File: src/rtl/conv_bus_pkg.sv
// Shared types and default widths for the conv bus arbiter and its beat tracker.
package conv_bus_pkg;

  localparam int LEN_W_DEF   = 4;
  localparam int TIMEOUT_DEF = 255;
  localparam int TO_W_DEF    = 8;

  typedef enum logic [2:0] {
    S_IDLE    = 3'd0,
    S_RD_ADDR = 3'd1,
    S_RD_DATA = 3'd2,
    S_WR_ADDR = 3'd3,
    S_WR_DATA = 3'd4
  } arb_state_t;

  function automatic logic is_rd_state(arb_state_t s);
    return (s == S_RD_ADDR) || (s == S_RD_DATA);
  endfunction

  function automatic logic is_wr_state(arb_state_t s);
    return (s == S_WR_ADDR) || (s == S_WR_DATA);
  endfunction

endpackage

File: src/rtl/conv_bus_arb_if.sv
// Request/handshake bundle between the read/write requesters, the bus and the arbiter.
interface conv_bus_arb_if
  import conv_bus_pkg::*;
#(
  parameter int LEN_W = LEN_W_DEF
);

  logic             rd_req;
  logic [LEN_W-1:0] rd_len;
  logic             arready;
  logic             rvalid;
  logic             rlast;
  logic             wr_req;
  logic [LEN_W-1:0] wr_len;
  logic             awready;
  logic             wready;
  logic             wuser_last;
  logic             grant_rd;
  logic             grant_wr;

  modport master (
    input  rd_req, rd_len, arready, rvalid, rlast,
    input  wr_req, wr_len, awready, wready, wuser_last,
    output grant_rd, grant_wr
  );

  modport slave (
    output rd_req, rd_len, arready, rvalid, rlast,
    output wr_req, wr_len, awready, wready, wuser_last,
    input  grant_rd, grant_wr
  );

endinterface

File: src/rtl/conv_beat_tracker.sv
// Beat counter and no-handshake watchdog, shared by whichever burst currently owns the bus.
module conv_beat_tracker
  import conv_bus_pkg::*;
#(
  parameter int LEN_W   = LEN_W_DEF,
  parameter int TIMEOUT = TIMEOUT_DEF,
  parameter int TO_W    = TO_W_DEF
) (
  input  logic             clk,
  input  logic             rst_n,
  input  logic             active_i,
  input  logic             start_i,
  input  logic             beat_i,
  input  logic             last_i,
  input  logic [LEN_W-1:0] len_i,
  output logic             done_o,
  output logic             len_err_o,
  output logic             timeout_o
);

  logic [LEN_W-1:0] cnt_q, cnt_d;
  logic [LEN_W-1:0] len_q, len_d;
  logic [TO_W-1:0]  wdog_q, wdog_d;
  logic             end_cnt;
  logic             hs;
  logic             wdog_hit;
  logic             wdog_sat;

  // The compare sees the count before this beat is added.
  assign end_cnt   = (cnt_q == len_q);
  assign done_o    = beat_i & (last_i | end_cnt);
  assign len_err_o = beat_i & ~last_i & end_cnt;

  // A handshake in the expiring cycle keeps the burst alive.
  assign hs        = start_i | beat_i;
  assign wdog_hit  = (wdog_q == TO_W'(TIMEOUT - 1));
  assign wdog_sat  = (wdog_q == TO_W'(TIMEOUT));
  assign timeout_o = active_i & ~hs & wdog_hit;

  always_comb begin
    cnt_d  = cnt_q;
    len_d  = len_q;
    wdog_d = wdog_q;
    if (start_i) begin
      len_d = len_i;
      cnt_d = '0;
    end else if (beat_i && (cnt_q != '1)) begin
      cnt_d = cnt_q + LEN_W'(1);
    end
    // Held at zero while idle, so every burst starts with a fresh watchdog.
    if (!active_i || hs) begin
      wdog_d = '0;
    end else if (!wdog_sat) begin
      wdog_d = wdog_q + TO_W'(1);
    end
  end

  always_ff @(posedge clk or negedge rst_n) begin
    if (!rst_n) begin
      cnt_q  <= '0;
      len_q  <= '0;
      wdog_q <= '0;
    end else begin
      cnt_q  <= cnt_d;
      len_q  <= len_d;
      wdog_q <= wdog_d;
    end
  end

endmodule

File: src/rtl/conv_bus_arb.sv
// Read/write bus arbiter: grants one burst at a time, alternates under contention, aborts hung bursts.
module conv_bus_arb
  import conv_bus_pkg::*;
#(
  parameter int LEN_W   = LEN_W_DEF,
  parameter int TIMEOUT = TIMEOUT_DEF,
  parameter int TO_W    = TO_W_DEF
) (
  input  logic                  clk,
  input  logic                  rst_n,
  input  logic                  arb_en,
  input  logic                  err_clr,
  conv_bus_arb_if.master        bus,
  output logic                  busy,
  output logic                  err_to,
  output logic                  err_len
);

  arb_state_t       state_q, state_d;
  logic             last_rd_q, last_rd_d;
  logic             err_to_q, err_to_d;
  logic             err_len_q, err_len_d;
  logic             set_to, set_len;

  logic             rd_ahs, wr_ahs;
  logic             trk_active, trk_start, trk_beat, trk_last;
  logic [LEN_W-1:0] trk_len;
  logic             trk_done, trk_len_err, trk_timeout;

  assign rd_ahs     = (state_q == S_RD_ADDR) & bus.rd_req & bus.arready;
  assign wr_ahs     = (state_q == S_WR_ADDR) & bus.wr_req & bus.awready;
  assign trk_active = (state_q != S_IDLE);
  assign trk_start  = rd_ahs | wr_ahs;
  assign trk_beat   = ((state_q == S_RD_DATA) & bus.rvalid) |
                      ((state_q == S_WR_DATA) & bus.wready);
  assign trk_last   = (state_q == S_RD_DATA) ? bus.rlast  : bus.wuser_last;
  assign trk_len    = (state_q == S_RD_ADDR) ? bus.rd_len : bus.wr_len;

  conv_beat_tracker #(
    .LEN_W   (LEN_W),
    .TIMEOUT (TIMEOUT),
    .TO_W    (TO_W)
  ) u_trk (
    .clk       (clk),
    .rst_n     (rst_n),
    .active_i  (trk_active),
    .start_i   (trk_start),
    .beat_i    (trk_beat),
    .last_i    (trk_last),
    .len_i     (trk_len),
    .done_o    (trk_done),
    .len_err_o (trk_len_err),
    .timeout_o (trk_timeout)
  );

  always_comb begin
    state_d   = state_q;
    last_rd_d = last_rd_q;
    set_to    = 1'b0;
    set_len   = 1'b0;
    case (state_q)
      S_IDLE: begin
        if (arb_en) begin
          if (bus.rd_req && bus.wr_req) begin
            state_d = last_rd_q ? S_WR_ADDR : S_RD_ADDR;
          end else if (bus.rd_req) begin
            state_d = S_RD_ADDR;
          end else if (bus.wr_req) begin
            state_d = S_WR_ADDR;
          end
        end
      end
      S_RD_ADDR: begin
        if (rd_ahs) begin
          state_d = S_RD_DATA;
        end else if (!bus.rd_req) begin
          state_d = S_IDLE;
        end else if (trk_timeout) begin
          state_d   = S_IDLE;
          last_rd_d = 1'b1;
          set_to    = 1'b1;
        end
      end
      S_RD_DATA: begin
        if (trk_done || trk_timeout) begin
          state_d   = S_IDLE;
          last_rd_d = 1'b1;
          set_len   = trk_len_err;
          set_to    = trk_timeout;
        end
      end
      S_WR_ADDR: begin
        if (wr_ahs) begin
          state_d = S_WR_DATA;
        end else if (!bus.wr_req) begin
          state_d = S_IDLE;
        end else if (trk_timeout) begin
          state_d   = S_IDLE;
          last_rd_d = 1'b0;
          set_to    = 1'b1;
        end
      end
      S_WR_DATA: begin
        if (trk_done || trk_timeout) begin
          state_d   = S_IDLE;
          last_rd_d = 1'b0;
          set_len   = trk_len_err;
          set_to    = trk_timeout;
        end
      end
      default: state_d = S_IDLE;
    endcase
  end

  // A new error in the same cycle as a clear must not be lost.
  assign err_to_d  = set_to  | (err_to_q  & ~err_clr);
  assign err_len_d = set_len | (err_len_q & ~err_clr);

  always_ff @(posedge clk or negedge rst_n) begin
    if (!rst_n) begin
      state_q   <= S_IDLE;
      last_rd_q <= 1'b0;
      err_to_q  <= 1'b0;
      err_len_q <= 1'b0;
    end else begin
      state_q   <= state_d;
      last_rd_q <= last_rd_d;
      err_to_q  <= err_to_d;
      err_len_q <= err_len_d;
    end
  end

  assign bus.grant_rd = is_rd_state(state_q);
  assign bus.grant_wr = is_wr_state(state_q);
  assign busy         = (state_q != S_IDLE);
  assign err_to       = err_to_q;
  assign err_len      = err_len_q;

endmodule

File: src/flat_wrapper.sv
// flat-port wrapper written by rule: the top's interface ports become plain ports
module conv_bus_arb_flat import conv_bus_pkg::*;
#(
  parameter int LEN_W   = LEN_W_DEF,
  parameter int TIMEOUT = TIMEOUT_DEF,
  parameter int TO_W    = TO_W_DEF
)
  (clk, rst_n, arb_en, err_clr, busy, err_to, err_len, bus_rd_req, bus_rd_len, bus_arready, bus_rvalid, bus_rlast, bus_wr_req, bus_wr_len, bus_awready, bus_wready, bus_wuser_last, bus_grant_rd, bus_grant_wr);
  conv_bus_arb_if #(.LEN_W(LEN_W)) bus_i ();
  input  logic clk;
  input  logic rst_n;
  input  logic arb_en;
  input  logic err_clr;
  output logic busy;
  output logic err_to;
  output logic err_len;
  input wire logic [$bits(bus_i.rd_req)-1:0] bus_rd_req;
  input wire logic [$bits(bus_i.rd_len)-1:0] bus_rd_len;
  input wire logic [$bits(bus_i.arready)-1:0] bus_arready;
  input wire logic [$bits(bus_i.rvalid)-1:0] bus_rvalid;
  input wire logic [$bits(bus_i.rlast)-1:0] bus_rlast;
  input wire logic [$bits(bus_i.wr_req)-1:0] bus_wr_req;
  input wire logic [$bits(bus_i.wr_len)-1:0] bus_wr_len;
  input wire logic [$bits(bus_i.awready)-1:0] bus_awready;
  input wire logic [$bits(bus_i.wready)-1:0] bus_wready;
  input wire logic [$bits(bus_i.wuser_last)-1:0] bus_wuser_last;
  output wire logic [$bits(bus_i.grant_rd)-1:0] bus_grant_rd;
  output wire logic [$bits(bus_i.grant_wr)-1:0] bus_grant_wr;
  assign bus_i.rd_req = bus_rd_req;
  assign bus_i.rd_len = bus_rd_len;
  assign bus_i.arready = bus_arready;
  assign bus_i.rvalid = bus_rvalid;
  assign bus_i.rlast = bus_rlast;
  assign bus_i.wr_req = bus_wr_req;
  assign bus_i.wr_len = bus_wr_len;
  assign bus_i.awready = bus_awready;
  assign bus_i.wready = bus_wready;
  assign bus_i.wuser_last = bus_wuser_last;
  assign bus_grant_rd = bus_i.grant_rd;
  assign bus_grant_wr = bus_i.grant_wr;
  conv_bus_arb #(.LEN_W(LEN_W), .TIMEOUT(TIMEOUT), .TO_W(TO_W)) u_core (.clk(clk), .rst_n(rst_n), .arb_en(arb_en), .err_clr(err_clr), .bus(bus_i), .busy(busy), .err_to(err_to), .err_len(err_len));
endmodule
File: config.mk
export PLATFORM = asap7
export DESIGN_NAME = conv_bus_arb_flat
export DESIGN_NICKNAME = d
export VERILOG_FILES = /design/src/rtl/conv_bus_pkg.sv /design/src/rtl/conv_bus_arb_if.sv /design/src/rtl/conv_beat_tracker.sv /design/src/rtl/conv_bus_arb.sv /design/src/flat_wrapper.sv
export SDC_FILE = /design/constraint.sdc
export NUM_CORES = 1
export LEC_CHECK = 0
export BUFFER_PORTS_ARGS = -buffer_cell BUFx2_ASAP7_75t_R
export CORE_MARGIN = 2
export CORE_UTILIZATION = 61
export CORNER = WC
export DETAILED_ROUTE_END_ITERATION = 10
export PLACE_DENSITY = 0.92
export SLEW_MARGIN = 20
export SYNTH_ARGS = -nofsm -noshare
export SYNTH_HDL_FRONTEND = slang
export SYNTH_SLANG_ARGS = --single-unit
File: constraint.sdc
# times in ps, capacitances in fF
create_clock -name clk -period 820 [get_ports clk]
set_input_delay 82 -clock clk [delete_from_list [all_inputs] [get_ports clk]]
set_output_delay 82 -clock clk [all_outputs]
set_load 5 [all_outputs]
# After elaboration in Yosys (flattened, before gate mapping)
# Cells that the tools add are included.
[totals]
regBits = 22
input_bits = 20
[classes]
muxes = 36
eq_ne = 20
bitwise_logic = 22
addsub = 2
n_reduce_logical = 14
[op_table]
columns = ["op", "n"]
rows = [
  ["two-way mux 3 bit", 10],
  ["two-way mux 1 bit", 17],
  ["equality test 8 bit (second input constant)", 2],
  ["two-way mux 8 bit", 2],
  ["!= test 2 bit (second input constant)", 7],
  ["AND 1 bit", 13],
  ["two-way mux 4 bit", 3],
  ["case mux 3 bit (4 select lines)", 1],
  ["AND reduction 9 bit", 1],
  ["adder 8 x 1 -> 8 bit (second input constant)", 1],
  ["!= test 2 x 1 -> 1 bit (second input constant)", 4],
  ["equality test 3 x 2 -> 1 bit (second input constant)", 2],
  ["OR 1 bit", 6],
  ["adder 4 x 1 -> 4 bit (second input constant)", 1],
  ["equality test 4 bit", 1],
  ["logical OR 1 bit", 4],
  ["!= test 4 x 3 -> 1 bit (second input constant)", 1],
  ["!= test 4 bit (second input constant)", 1],
  ["case mux 1 bit (4 select lines)", 1],
  ["nonzero test 4 bit", 1],
  ["equality test 3 x 1 -> 1 bit (second input constant)", 1],
  ["equality test 3 bit (second input constant)", 1],
  ["zero test 3 bit", 1],
  ["inverter 1 bit", 3],
  ["other kinds (8)", 9],
]

# Logic depth before layout (Yosys ltp)
# Gate-level depths: netlist of run 1.
[logic_depth]
word_depth = 13
ltp_mapped = 8

# Modules after synthesis
# From an unflattened synthesis of run 1, not the netlist that was laid out.
[unflattened]
hier_cells = 160
hier_area_um2 = 21.214
[by_module_without_submodules]
columns = ["mod", "instances", "seq_area_each_um2", "cells_each", "area_per_inst_um2"]
rows = [
  ["conv_beat_tracker", 1, 6.065, 86, 12.830],
  ["conv_bus_arb", 1, 2.274, 74, 8.384],
]

# Worst setup path after synthesis of run 1
# Ideal clock, no wire load.
[synth_timing]
path_kind = "register to register"
from = "register u_core.state_q[1]"
to = "register u_core.last_rd_q"
synth_period_minus_slack_ps = 450.9
setup_ps = 41.9
n_path_buf = 1
t_required_ps = 778.1
t_arrival_ps = 409.0
slack_ps = 369.1
stages_incl_launch_ff = 8
cell_sequence = "DFFASRHQNx1 -> INVx1 -> OR5x1 -> OA211x2 -> BUFx6f -> AOI221x1 -> AOI211x1 -> OAI22x1"
[synth_via]
elab_chain_cells = 11
elab_cells_between_ends = 32
classes_between = "12 x eq/ne; 2 x mux; 14 x bitwise; 4 x reduce/logical"
[synth_lines]
columns = ["item", "line", "source"]
rows = [
  ["start, declared", "conv_bus_arb.sv:19", "arb_state_t state_q, state_d;"],
  ["start signal, assigned", "conv_bus_arb.sv:126", "state_q <= state_d;"],
  ["equality test 3 x 1 -> 1 bit or equality test 3 x 2 -> 1 bit (tied branches)", "conv_bus_arb.sv:30, conv_bus_arb.sv:61, conv_bus_arb.sv:31", ""],
  ["AND 1 bit (on tied branches) (2 in a row)", "conv_bus_arb.sv:30, conv_bus_arb.sv:31", ""],
  ["OR 1 bit", "conv_bus_arb.sv:33", "assign trk_start = rd_ahs | wr_ahs;"],
  ["OR 1 bit", "conv_beat_tracker.sv:35", "assign hs = start_i | beat_i;"],
  ["inverter 1 bit", "conv_beat_tracker.sv:38", "assign timeout_o = active_i & ~hs & wdog_hit;"],
  ["AND 1 bit (2 in a row)", "conv_beat_tracker.sv:38", ""],
  ["logical OR 1 bit", "conv_bus_arb.sv:85, conv_bus_arb.sv:104", ""],
  ["!= test 2 bit (no source line)", "n/a", ""],
  ["AND reduction 9 bit (no source line)", "n/a", ""],
  ["end signal, assigned", "conv_bus_arb.sv:127", "last_rd_q <= last_rd_d;"],
  ["end, declared", "conv_bus_arb.sv:20", "logic last_rd_q, last_rd_d;"],
]
# Parallel ways exist; a longest one is shown, timed or not.
# A chain may end at the register's enable or synchronous reset.

# Worst setup path in the final report of run 1
# Ends and elaborated chain as after synthesis.

==> impl_metrics.tcl, run 1 <==
set metrics [dict create \
    hold_start "err_clr" \
    seq_area_frac_synth_pct 39.56 \
    portBuffers 24 \
    cts_tree "built" \
    cp.required_ps 865 \
    synth_cells 149 \
    reg2reg_from "u_core.state_q[1]" \
    ant_nets 0 \
    synth-seq-cells 22 \
    chipHeight_um 9.878 \
    dr.pass1.iters 3 \
    hold_depth 2 \
    rows 21 \
    grt_pass1_wl_um 658 \
    cts-resized-gates 0 \
    yosysTopAreaCellShare_pct 39.56 \
    syn2layout_area_growth_pct 15.97 \
    fmax_mhz 1777 \
    synth_area_per_cell_um2 0.1415 \
    worst-path-stages 6 \
    leakagePower_nw 231.5 \
    fp.dieW_um 9.878 \
    yosysWarnings 1 \
    postCtsHoldBufs 0 \
    gr-total-overflow 0 \
    peakVddDrop_uv 3403 \
    postLayoutCellArea_um2 24.45 \
    grtUsagem3_pct 9.485 \
    drv_slew 0 \
    fin_tns_setup_ps 0 \
    endpoint_kind "flop" \
    crit_path_cell_trace "INVx1, OR5x1, OA211x2, AOI221x1, AOI211x1, OAI22x1" \
    skew_ps 7.360 \
    rsz0062_at_grt "false" \
    cts.htree.levels 1 \
    r2r-end "u_core.last_rd_q" \
    insertion_delay_ps 72 \
    holdWs_ps 11.18 \
    dpl-instance-area_um2 24.06 \
    synth.cell_area_um2 21.08 \
    cts_made_buffers 3 \
    setup_ws_ps 257.1 \
    drive_gt1_share_pct 35.45 \
    core_um2 32.76 \
    track_usage_pct 5.044 \
    wire_per_inst_um 1.736 \
    critPathMaxFanout 16 \
    diodes 0 \
    p_per_area_mw_per_mm2 4494 \
    num_io_pins 25 \
    nets 210 \
    slew-limit-headroom_pct 39.64 \
    postCtsSetupBuffers 0 \
    place_ws_ps 269.9 \
    cp-start-kind "flop" \
    setup_viol 0 \
    gp_congestion 0.5002 \
    dpl.hpwl_um 318 \
    gr-usage-m4_pct 2.787 \
    dr_total_vias 1526 \
    synth_top_area_cell "DFFASRHQNx1" \
    min_to "u_core.err_to" \
    worstRegToRegCells 6 \
    clk_pin_slew_ps 58 \
    crit_type "flop to flop" \
    first_iter_violations 59 \
    yosysUniqueCellTypes 35 \
    critPathArrivalTime_ps 608 \
    slowest_stage "DFFASRHQNx1" \
    hp-class "primary input to flop" \
    crit_family "compound AO/OA/AOI/OAI gates" \
    path_buf_inv 1 \
    tightest_slew_ps 193.2 \
    drcViolationCount 0 \
    grt_busiest_layer "M2" \
    dieArea_um2 97.57 \
    cts_root_buf "BUFx2" \
    r2r_slack_ps 257 \
    drt-vias-per-instance 6.606 \
    max_stage_delay_ps 171 \
    startpoint "u_core.state_q[1]" \
    placed_cells_incl_taps 227 \
    grt_max_degree 23 \
    use_m2_pct 10.66 \
    outcome "finished clean" \
    post-route-min-period_ps 562.9 \
    final_cells 231 \
    max-cap-violations 0 \
    start_util_pct 64.35 \
    routed_wl_um 401 \
    finalHoldViolations 0 \
    grt_pass1_vias 1420 \
    period_share_pct 68.64 \
    p_total_mw 0.1099 \
    cts_sinks 22 \
    final_util_pct 74.63 \
    clockBufferDepth 2 \
    yosys-top-cells-area "DFFASRHQNx1 40%, AND3x1 5.8%, OA21x2 4.8%, XNOR2x2 3.8%, NAND2x1 3.7%" \
]
==> sequential cells by signal, indices dropped and copies added (netlist names) <==
| signal | flops |
|---|---|
| u_core.state_q | 3 |
| u_core.u_trk.cnt_q | 4 |
| u_core.last_rd_q | 1 |
| u_core.u_trk.len_q | 4 |
| u_core.err_len | 1 |
| u_core.err_to | 1 |
| u_core.u_trk.wdog_q | 8 |
==> how the worst max path moves through the flow <==
stage                            end  slack, ps
floorplan           u_core.last_rd_q        369
global placement    u_core.last_rd_q        285
detailed placement  u_core.last_rd_q        270
CTS                 u_core.last_rd_q        267
global route        u_core.last_rd_q        242
finish              u_core.last_rd_q        257
==> worst reg2reg max path, stage by stage, from the launching register on <==
cell         delay [ps]
DFFASRHQNx1         171
INVx1                80
OR5x1                78
OA211x2              85
AOI221x1             61
AOI211x1             38
OAI22x1              25
==> layout make-up <==
type / count / area [um2]
Timing Repair Buffer: 24 / 1.750
Fill cell: 181 / 8.311
Sequential cell: 22 / 8.340
Clock buffer: 4 / 0.3937
Tie cell: 22 / 0.9623
Tap cell: 42 / 1.225
Multi-Input combinational cell: 100 / 10.98
Inverter: 17 / 0.8019
==> where the power goes <==
| part | internal, mW | total [mW] | switching, mW |
|---|---|---|---|
| Sequential | 0.0300 | 0.0411 | 0.0111 |
| Combinational | 0.0299 | 0.0550 | 0.0249 |
| Clock | 0.00616 | 0.0137 | 0.00756 |
| Total | 0.0660 | 0.110 | 0.0436 |
==> cells by family after synthesis <==
kind of cell | share of synthesized area [%]
AND/OR/NAND/NOR | 24.83
buffers and inverters | 8.160
XOR/XNOR | 6.846
AO/OA/AOI/OAI | 20.40
flip-flops | 39.56
other | 0.2075
==> synthesized netlist by cell type, drive strengths merged <==
cell,number
AND2,7
AND3,14
AND4,3
AO21,6
AO211,1
AO221,1
AO32,2
AOI21,2
AOI211,2
AOI221,1
BUF,9
DFFASRHQN,22
INV,17
NAND2,10
NOR2,5
NOR3,1
OA21,10
OA211,4
OAI21,5
OAI22,2
OR2,2
OR3,7
OR4,5
OR5,1
TIEHI,1
XNOR2,5
XOR2,4
==> cell usage in the layout (no fill, tap or decap), types with 5 or more instances in the layout <==
cell          n
OA21x2       10
AND2x2        6
XNOR2x2       5
INVx1        16
OR3x1         7
DFFASRHQNx1  22
NAND2x1       9
AO21x1        6
TIEHIx1      22
BUFx2        27
AND3x1       14
OAI21x1       5
==> layer usage <==
metal / routed length (um) / vias to the layer above / share of wire, %
M2: 150 / 849 / 37
M4: 54 / 6 / 13
M7: 0 / - / 0
M1: - / 571 / -
M3: 188 / 100 / 47
M5: 8 / 0 / 2.0
M6: 0 / 0 / 0
No activity file was read; power rests on OpenSTA's default activity.
==> inputs of run 2 (changes only) <==
--- a/config.mk
+++ b/config.mk
@@ -7,10 +7,10 @@
 export LEC_CHECK = 0
 export BUFFER_PORTS_ARGS = -buffer_cell BUFx2_ASAP7_75t_R
 export CORE_MARGIN = 2
-export CORE_UTILIZATION = 61
+export CORE_UTILIZATION = 57
 export CORNER = WC
 export DETAILED_ROUTE_END_ITERATION = 10
-export PLACE_DENSITY = 0.92
+export PLACE_DENSITY = 0.87
 export SLEW_MARGIN = 20
 export SYNTH_ARGS = -nofsm -noshare
 export SYNTH_HDL_FRONTEND = slang
==> constraint.sdc (replaced) <==
# times in ps, capacitances in fF
create_clock -name clk -period 547 [get_ports clk]
set_input_delay 54.7 -clock clk [delete_from_list [all_inputs] [get_ports clk]]
set_output_delay 54.7 -clock clk [all_outputs]
set_load 5 [all_outputs]
==> run 2 against run 1 <==
Maximum frequency rose by 18%. Sequential power is 39% higher. Final area grew 1.5%. Flip-flop and latch count unchanged. Count of clock-buffer cells in the layout is the same. Power grew 50%. Routed wire length grew 2.5%. First-iteration DRC count decreased by 36%. Critical path depth unchanged. Via count shrank 1.4%. Combinational power is 60% higher. Setup slack worse by 190 ps.
==> impl_metrics.tcl, run 2 (synthesized netlist as in run 1, its figures left out) <==
set metrics [dict create \
    first_iter_violations 38 \
    diodes 0 \
    routed_wl_um 411 \
    multi_input_area_um2 10.98 \
    min_to "u_core.err_to" \
    grt_pass1_wl_um 680 \
    slew-limit-headroom_pct 53.47 \
    cts_sinks 22 \
    hold_start "err_clr" \
    nFillCells 180 \
    cts_root_buf "BUFx2" \
    final_cell_mix "32 x BUFx2, 22 x DFFASRHQNx1, 22 x TIEHIx1, 16 x INVx1, 14 x AND3x1" \
    r2r_slack_ps 68 \
    critPathMaxFanout 15 \
    period_share_pct 87.52 \
    dieArea_um2 101.6 \
    syn2layout_area_growth_pct 17.70 \
    postCtsHoldBufs 2 \
    r2r-end "u_core.last_rd_q" \
    cp-start-kind "flop" \
    postCtsSetupBuffers 0 \
    slowest_stage "DFFASRHQNx1" \
    wl_m3_um 200 \
    nets 215 \
    clk_pin_slew_ps 60 \
    tightest_slew_ps 148.9 \
    gr-total-overflow 0 \
    postLayoutCellArea_um2 24.82 \
    crit_family "compound AO/OA/AOI/OAI gates" \
    peakVddDrop_uv 2412 \
    rows 21 \
    num_io_pins 25 \
    hold_depth 3 \
    fmax_mhz 2089 \
    insertion_delay_ps 71 \
    dr_total_vias 1504 \
    dr.pass1.iters 2 \
    cts-resized-gates 0 \
    holdWs_ps 7.304 \
    fin_tns_setup_ps 0 \
    worstRegToRegCells 6 \
    drcViolationCount 0 \
    post-route-min-period_ps 478.7 \
    drt-vias-per-instance 6.373 \
    ant_nets 0 \
    endpoint_kind "flop" \
    finalHoldViolations 0 \
    setup_viol 0 \
    seq_area_um2 8.340 \
    dr_wl_m4_um 50 \
    cts.htree.levels 1 \
    crit_type "flop to flop" \
    dpl.hpwl_um 331.1 \
    track_usage_pct 5.151 \
    p_total_mw 0.1653 \
    portBuffers 24 \
    p_per_area_mw_per_mm2 6660 \
    final_util_pct 73.02 \
    core_um2 33.99 \
    rsz0062_at_grt "false" \
    reg2reg_from "u_core.state_q[1]" \
    max-cap-violations 0 \
    clockBufferDepth 2 \
    regMostFlops "u_core.u_trk.wdog_q" \
    max_stage_delay_ps 105 \
    largest_reg_flops 8 \
    crit_path_cell_trace "BUFx2, OR4x2, OA211x2, AOI221x1, AOI211x1, OAI22x1" \
    cts_made_buffers 3 \
    skew_ps 7.646 \
    wire_per_inst_um 1.742 \
    chipHeight_um 10.08 \
    drt-m2-wl_um 150 \
    leakagePower_nw 236.9 \
    top_regs "u_core.u_trk.wdog_q x8, u_core.u_trk.cnt_q x4, u_core.u_trk.len_q x4" \
    fp.dieW_um 10.08 \
    start_util_pct 62.03 \
    gp_congestion 0.4964 \
    grt_max_degree 23 \
    drive_gt1_share_pct 37.11 \
    drv_slew 0 \
    critPathArrivalTime_ps 524 \
    final_common_cell "BUFx2" \
    dpl-instance-area_um2 24.28 \
    grt_pass1_vias 1431 \
    hp-class "primary input to flop" \
    outcome "finished clean" \
    cp.required_ps 592 \
    cts_tree "built" \
    path_buf_inv 1 \
]
[run 2: worst reg2reg max path, stage delays in order (launching register included)]
cell	delay (ps)
DFFASRHQNx1	105
BUFx2	63
OR4x2	82
OA211x2	77
AOI221x1	60
AOI211x1	39
OAI22x1	27
[run 2: report_power, final]
part,internal (mW),total [mW],switching (mW)
sequential,0.0449,0.0570,0.0120
clock,0.00923,0.0204,0.0112
combinational,0.0457,0.0878,0.0420
[run 2: metal layers]
layer,vias up,global-route usage [%],share of wire (%)
M7,-,0,0
M6,0,0,0
M5,0,1.407,2.2
M4,9,2.615,12
M3,94,10.03,49
M2,820,11.15,36
M1,581,-,-
[run 2: worst max-delay path by stage]
stage | from | to | slack, ps | cells past startpoint
2_1_floorplan | u_core.state_q[1] | u_core.last_rd_q | 96 | 7
3_3_place_gp | u_core.state_q[1] | u_core.last_rd_q | 87 | 6
3_5_place_dp | u_core.state_q[1] | u_core.last_rd_q | 77 | 6
4_1_cts | u_core.state_q[1] | u_core.last_rd_q | 72 | 6
5_1_grt | u_core.state_q[1] | u_core.last_rd_q | 53 | 6
6_report | u_core.state_q[1] | u_core.last_rd_q | 68 | 6
[run 2: through the flow]
step                setup slack (ps)  instances
finish                         68.28        236
global route                   53.15        236
CTS                            71.98        236
detailed placement             76.57        230
global placement               87.37        230
floorplan                      96.06        170
[run 2: final cells by class]
| type | count | share of cell area [%] |
|---|---|---|
| Clock buffer | 4 | 1.586 |
| Multi-Input combinational cell | 100 | 44.24 |
| Timing Repair Buffer | 29 | 8.519 |
| Tap cell | 42 | 4.935 |
| Inverter | 17 | 3.231 |
| Sequential cell | 22 | 33.61 |
| Tie cell | 22 | 3.878 |
==> inputs of run 3 (changes only) <==
--- a/config.mk
+++ b/config.mk
@@ -9,6 +9,7 @@
 export CORE_MARGIN = 2
 export CORE_UTILIZATION = 57
 export CORNER = WC
+export CTS_CLUSTER_DIAMETER = 50
 export DETAILED_ROUTE_END_ITERATION = 10
 export PLACE_DENSITY = 0.87
 export SLEW_MARGIN = 20
==> constraint.sdc (replaced) <==
# times in ps, capacitances in fF
create_clock -name clk -period 449 [get_ports clk]
set_input_delay 44.9 -clock clk [delete_from_list [all_inputs] [get_ports clk]]
set_output_delay 44.9 -clock clk [all_outputs]
set_load 1 [all_outputs]
==> run 3 against run 2 <==
Flip-flop and latch count unchanged. Combinational power increased by 28%. Utilization increased by 3.0 points. Register-to-register slack got worse by 53 ps. Global-route usage decreased by 0.13 points. Worst hold slack improved by 0.49 ps. Clock skew decreased by 0.25 ps. Non-clock buffer count increased by 14. Largest cell class unchanged. Largest power group unchanged.
==> impl_metrics.tcl, run 3 (synthesized netlist as in run 1, its figures left out) <==
set metrics [dict create \
    outcome "finished clean" \
    wire_per_inst_um 1.651 \
    cts_root_buf "BUFx2" \
    drive_gt1_share_pct 41.55 \
    final_common_cell "BUFx2" \
    fp.dieW_um 10.08 \
    drt-vias-per-instance 6.269 \
    nFillCells 167 \
    rows 21 \
    slowest_stage "DFFASRHQNx1" \
    nets 229 \
    routed_wl_um 411 \
    cts_made_buffers 3 \
    dr_total_vias 1561 \
    diodes 0 \
    dr.pass1.iters 3 \
    seq_area_um2 8.340 \
    grt_pass1_wl_um 666 \
    drcViolationCount 0 \
    endpoint_kind "flop" \
    grt_max_degree 23 \
    reg2reg_from "u_core.state_q[2]" \
    hp-class "primary input to async pin" \
    dpl-instance-area_um2 25.09 \
    largest_reg_flops 8 \
    grt_pass1_vias 1465 \
    p_int_mw 0.1223 \
    final_cell_mix "44 x BUFx2, 22 x DFFASRHQNx1, 22 x TIEHIx1, 15 x INVx1, 14 x AND3x1" \
    p_comb_share_pct 56.2 \
    switching_power_mw 0.07614 \
    slew-limit-headroom_pct 54.01 \
    cts_tree "built" \
    fmax_mhz 2306 \
    ant_nets 0 \
    drv_slew 0 \
    insertion_delay_ps 71 \
    final_util_pct 75.98 \
    max-cap-violations 0 \
    num_io_pins 25 \
    tightest_slew_ps 147.2 \
    crit_type "flop to flop" \
    start_util_pct 62.03 \
    holdWs_ps 7.796 \
    switching_share_pct 38.33 \
    chipHeight_um 10.08 \
    postLayoutCellArea_um2 25.82 \
    portBuffers 24 \
    sequentialPowerShare_pct 34.4 \
    p_per_area_mw_per_mm2 7694 \
    clk_pin_slew_ps 56 \
    critPathArrivalTime_ps 476 \
    fin_tns_setup_ps 0 \
    gr-total-overflow 0 \
    leakagePower_nw 257.1 \
    period_share_pct 96.57 \
    peakVddDrop_uv 2497 \
    skew_ps 7.401 \
    cp.required_ps 492 \
    gp_congestion 0.5208 \
    p_total_mw 0.1987 \
    rsz0062_at_grt "false" \
    multi_input_area_um2 10.98 \
    syn2layout_area_growth_pct 22.47 \
    first_iter_violations 33 \
    clockPowerShare_pct 9.4 \
    post-route-min-period_ps 433.6 \
    critPathMaxFanout 6 \
    track_usage_pct 5.019 \
    dieArea_um2 101.6 \
    core_um2 33.99 \
    setup_viol 0 \
    startpoint "u_core.state_q[2]" \
    finalHoldViolations 0 \
    crit_path_cell_trace "INVx5, OR5x1, OA211x2, AOI221x1, AOI211x1, OAI22x1" \
    cts_sinks 22 \
    max_stage_delay_ps 130 \
    cts.htree.levels 1 \
    cp-start-kind "flop" \
    regMostFlops "u_core.u_trk.wdog_q" \
    top_regs "u_core.u_trk.wdog_q x8, u_core.u_trk.cnt_q x4, u_core.u_trk.len_q x4" \
    dpl.hpwl_um 336.1 \
    clockBufferDepth 2 \
]
[run 3: final timing paths]
check | cells past startpoint | to | slack [ps]
min in group clk | 3 | u_core.state_q[0] | 16
worst min-delay path | 2 | u_core.u_trk.wdog_q[1] | 8
worst min register to register | 1 | u_core.err_to | 83
max in group asynchronous | 2 | u_core.u_trk.len_q[2] | 400
worst max-delay path | 6 | u_core.last_rd_q | 15
worst max register to register | 6 | u_core.last_rd_q | 15
[run 3: metal layers]
layer | vias up | routed length, um | track usage (%) | part of all wire, %
M1 | 608 | - | - | -
M2 | 848 | 146 | 10.16 | 36
M3 | 96 | 202 | 10.03 | 49
M4 | 9 | 52 | 2.534 | 13
M5 | 0 | 10 | 1.862 | 2.4
M6 | 0 | 0 | 0 | 0
M7 | - | 0 | 0 | 0
[run 3: layout make-up]
| class | count | area share, % |
|---|---|---|
| repair buffers | 43 | 12.70 |
| clock buffers | 3 | 0.8470 |
| inverters | 17 | 3.162 |
| tie cells | 22 | 3.727 |
| multi-input cells | 100 | 42.52 |
| well taps | 42 | 4.743 |
| flip-flops and latches | 22 | 32.30 |
[run 3: repair_timing]
| item | CTS | global route |
|---|---|---|
| endpoints found under the setup margin | 0 | 3 |
| hold buffers | 3 | 0 |
| hold endpoints to repair | 23 | 0 |
| gates resized for setup | 0 | 0 |
| setup buffers | 0 | 3 |
[run 3: metrics by stage]
step / worst slack (ps) / std cells
floorplan: 6.009 / 170
global placement: 22.45 / 240
detailed placement: 11.71 / 240
CTS: 3.404 / 246
global route: 2.633 / 249
finish: 15.38 / 249
[run 3: critical path, delay by kind of cell (launching register included)]
kind	cells	cell delay, ps
buf+inv	1	25
compound gates	4	177
flops	1	130
simple gates	1	73
[run 3: power by group through the flow]
stage | clock network [mW] | logic [mW] | registers (mW)
floorplan | 0 | 0.0919 | 0.0686
global placement | 0 | 0.103 | 0.0704
detailed placement | 0 | 0.106 | 0.0709
CTS | 0.0187 | 0.106 | 0.0699
global route | 0.0200 | 0.116 | 0.0691
finish | 0.0186 | 0.112 | 0.0683
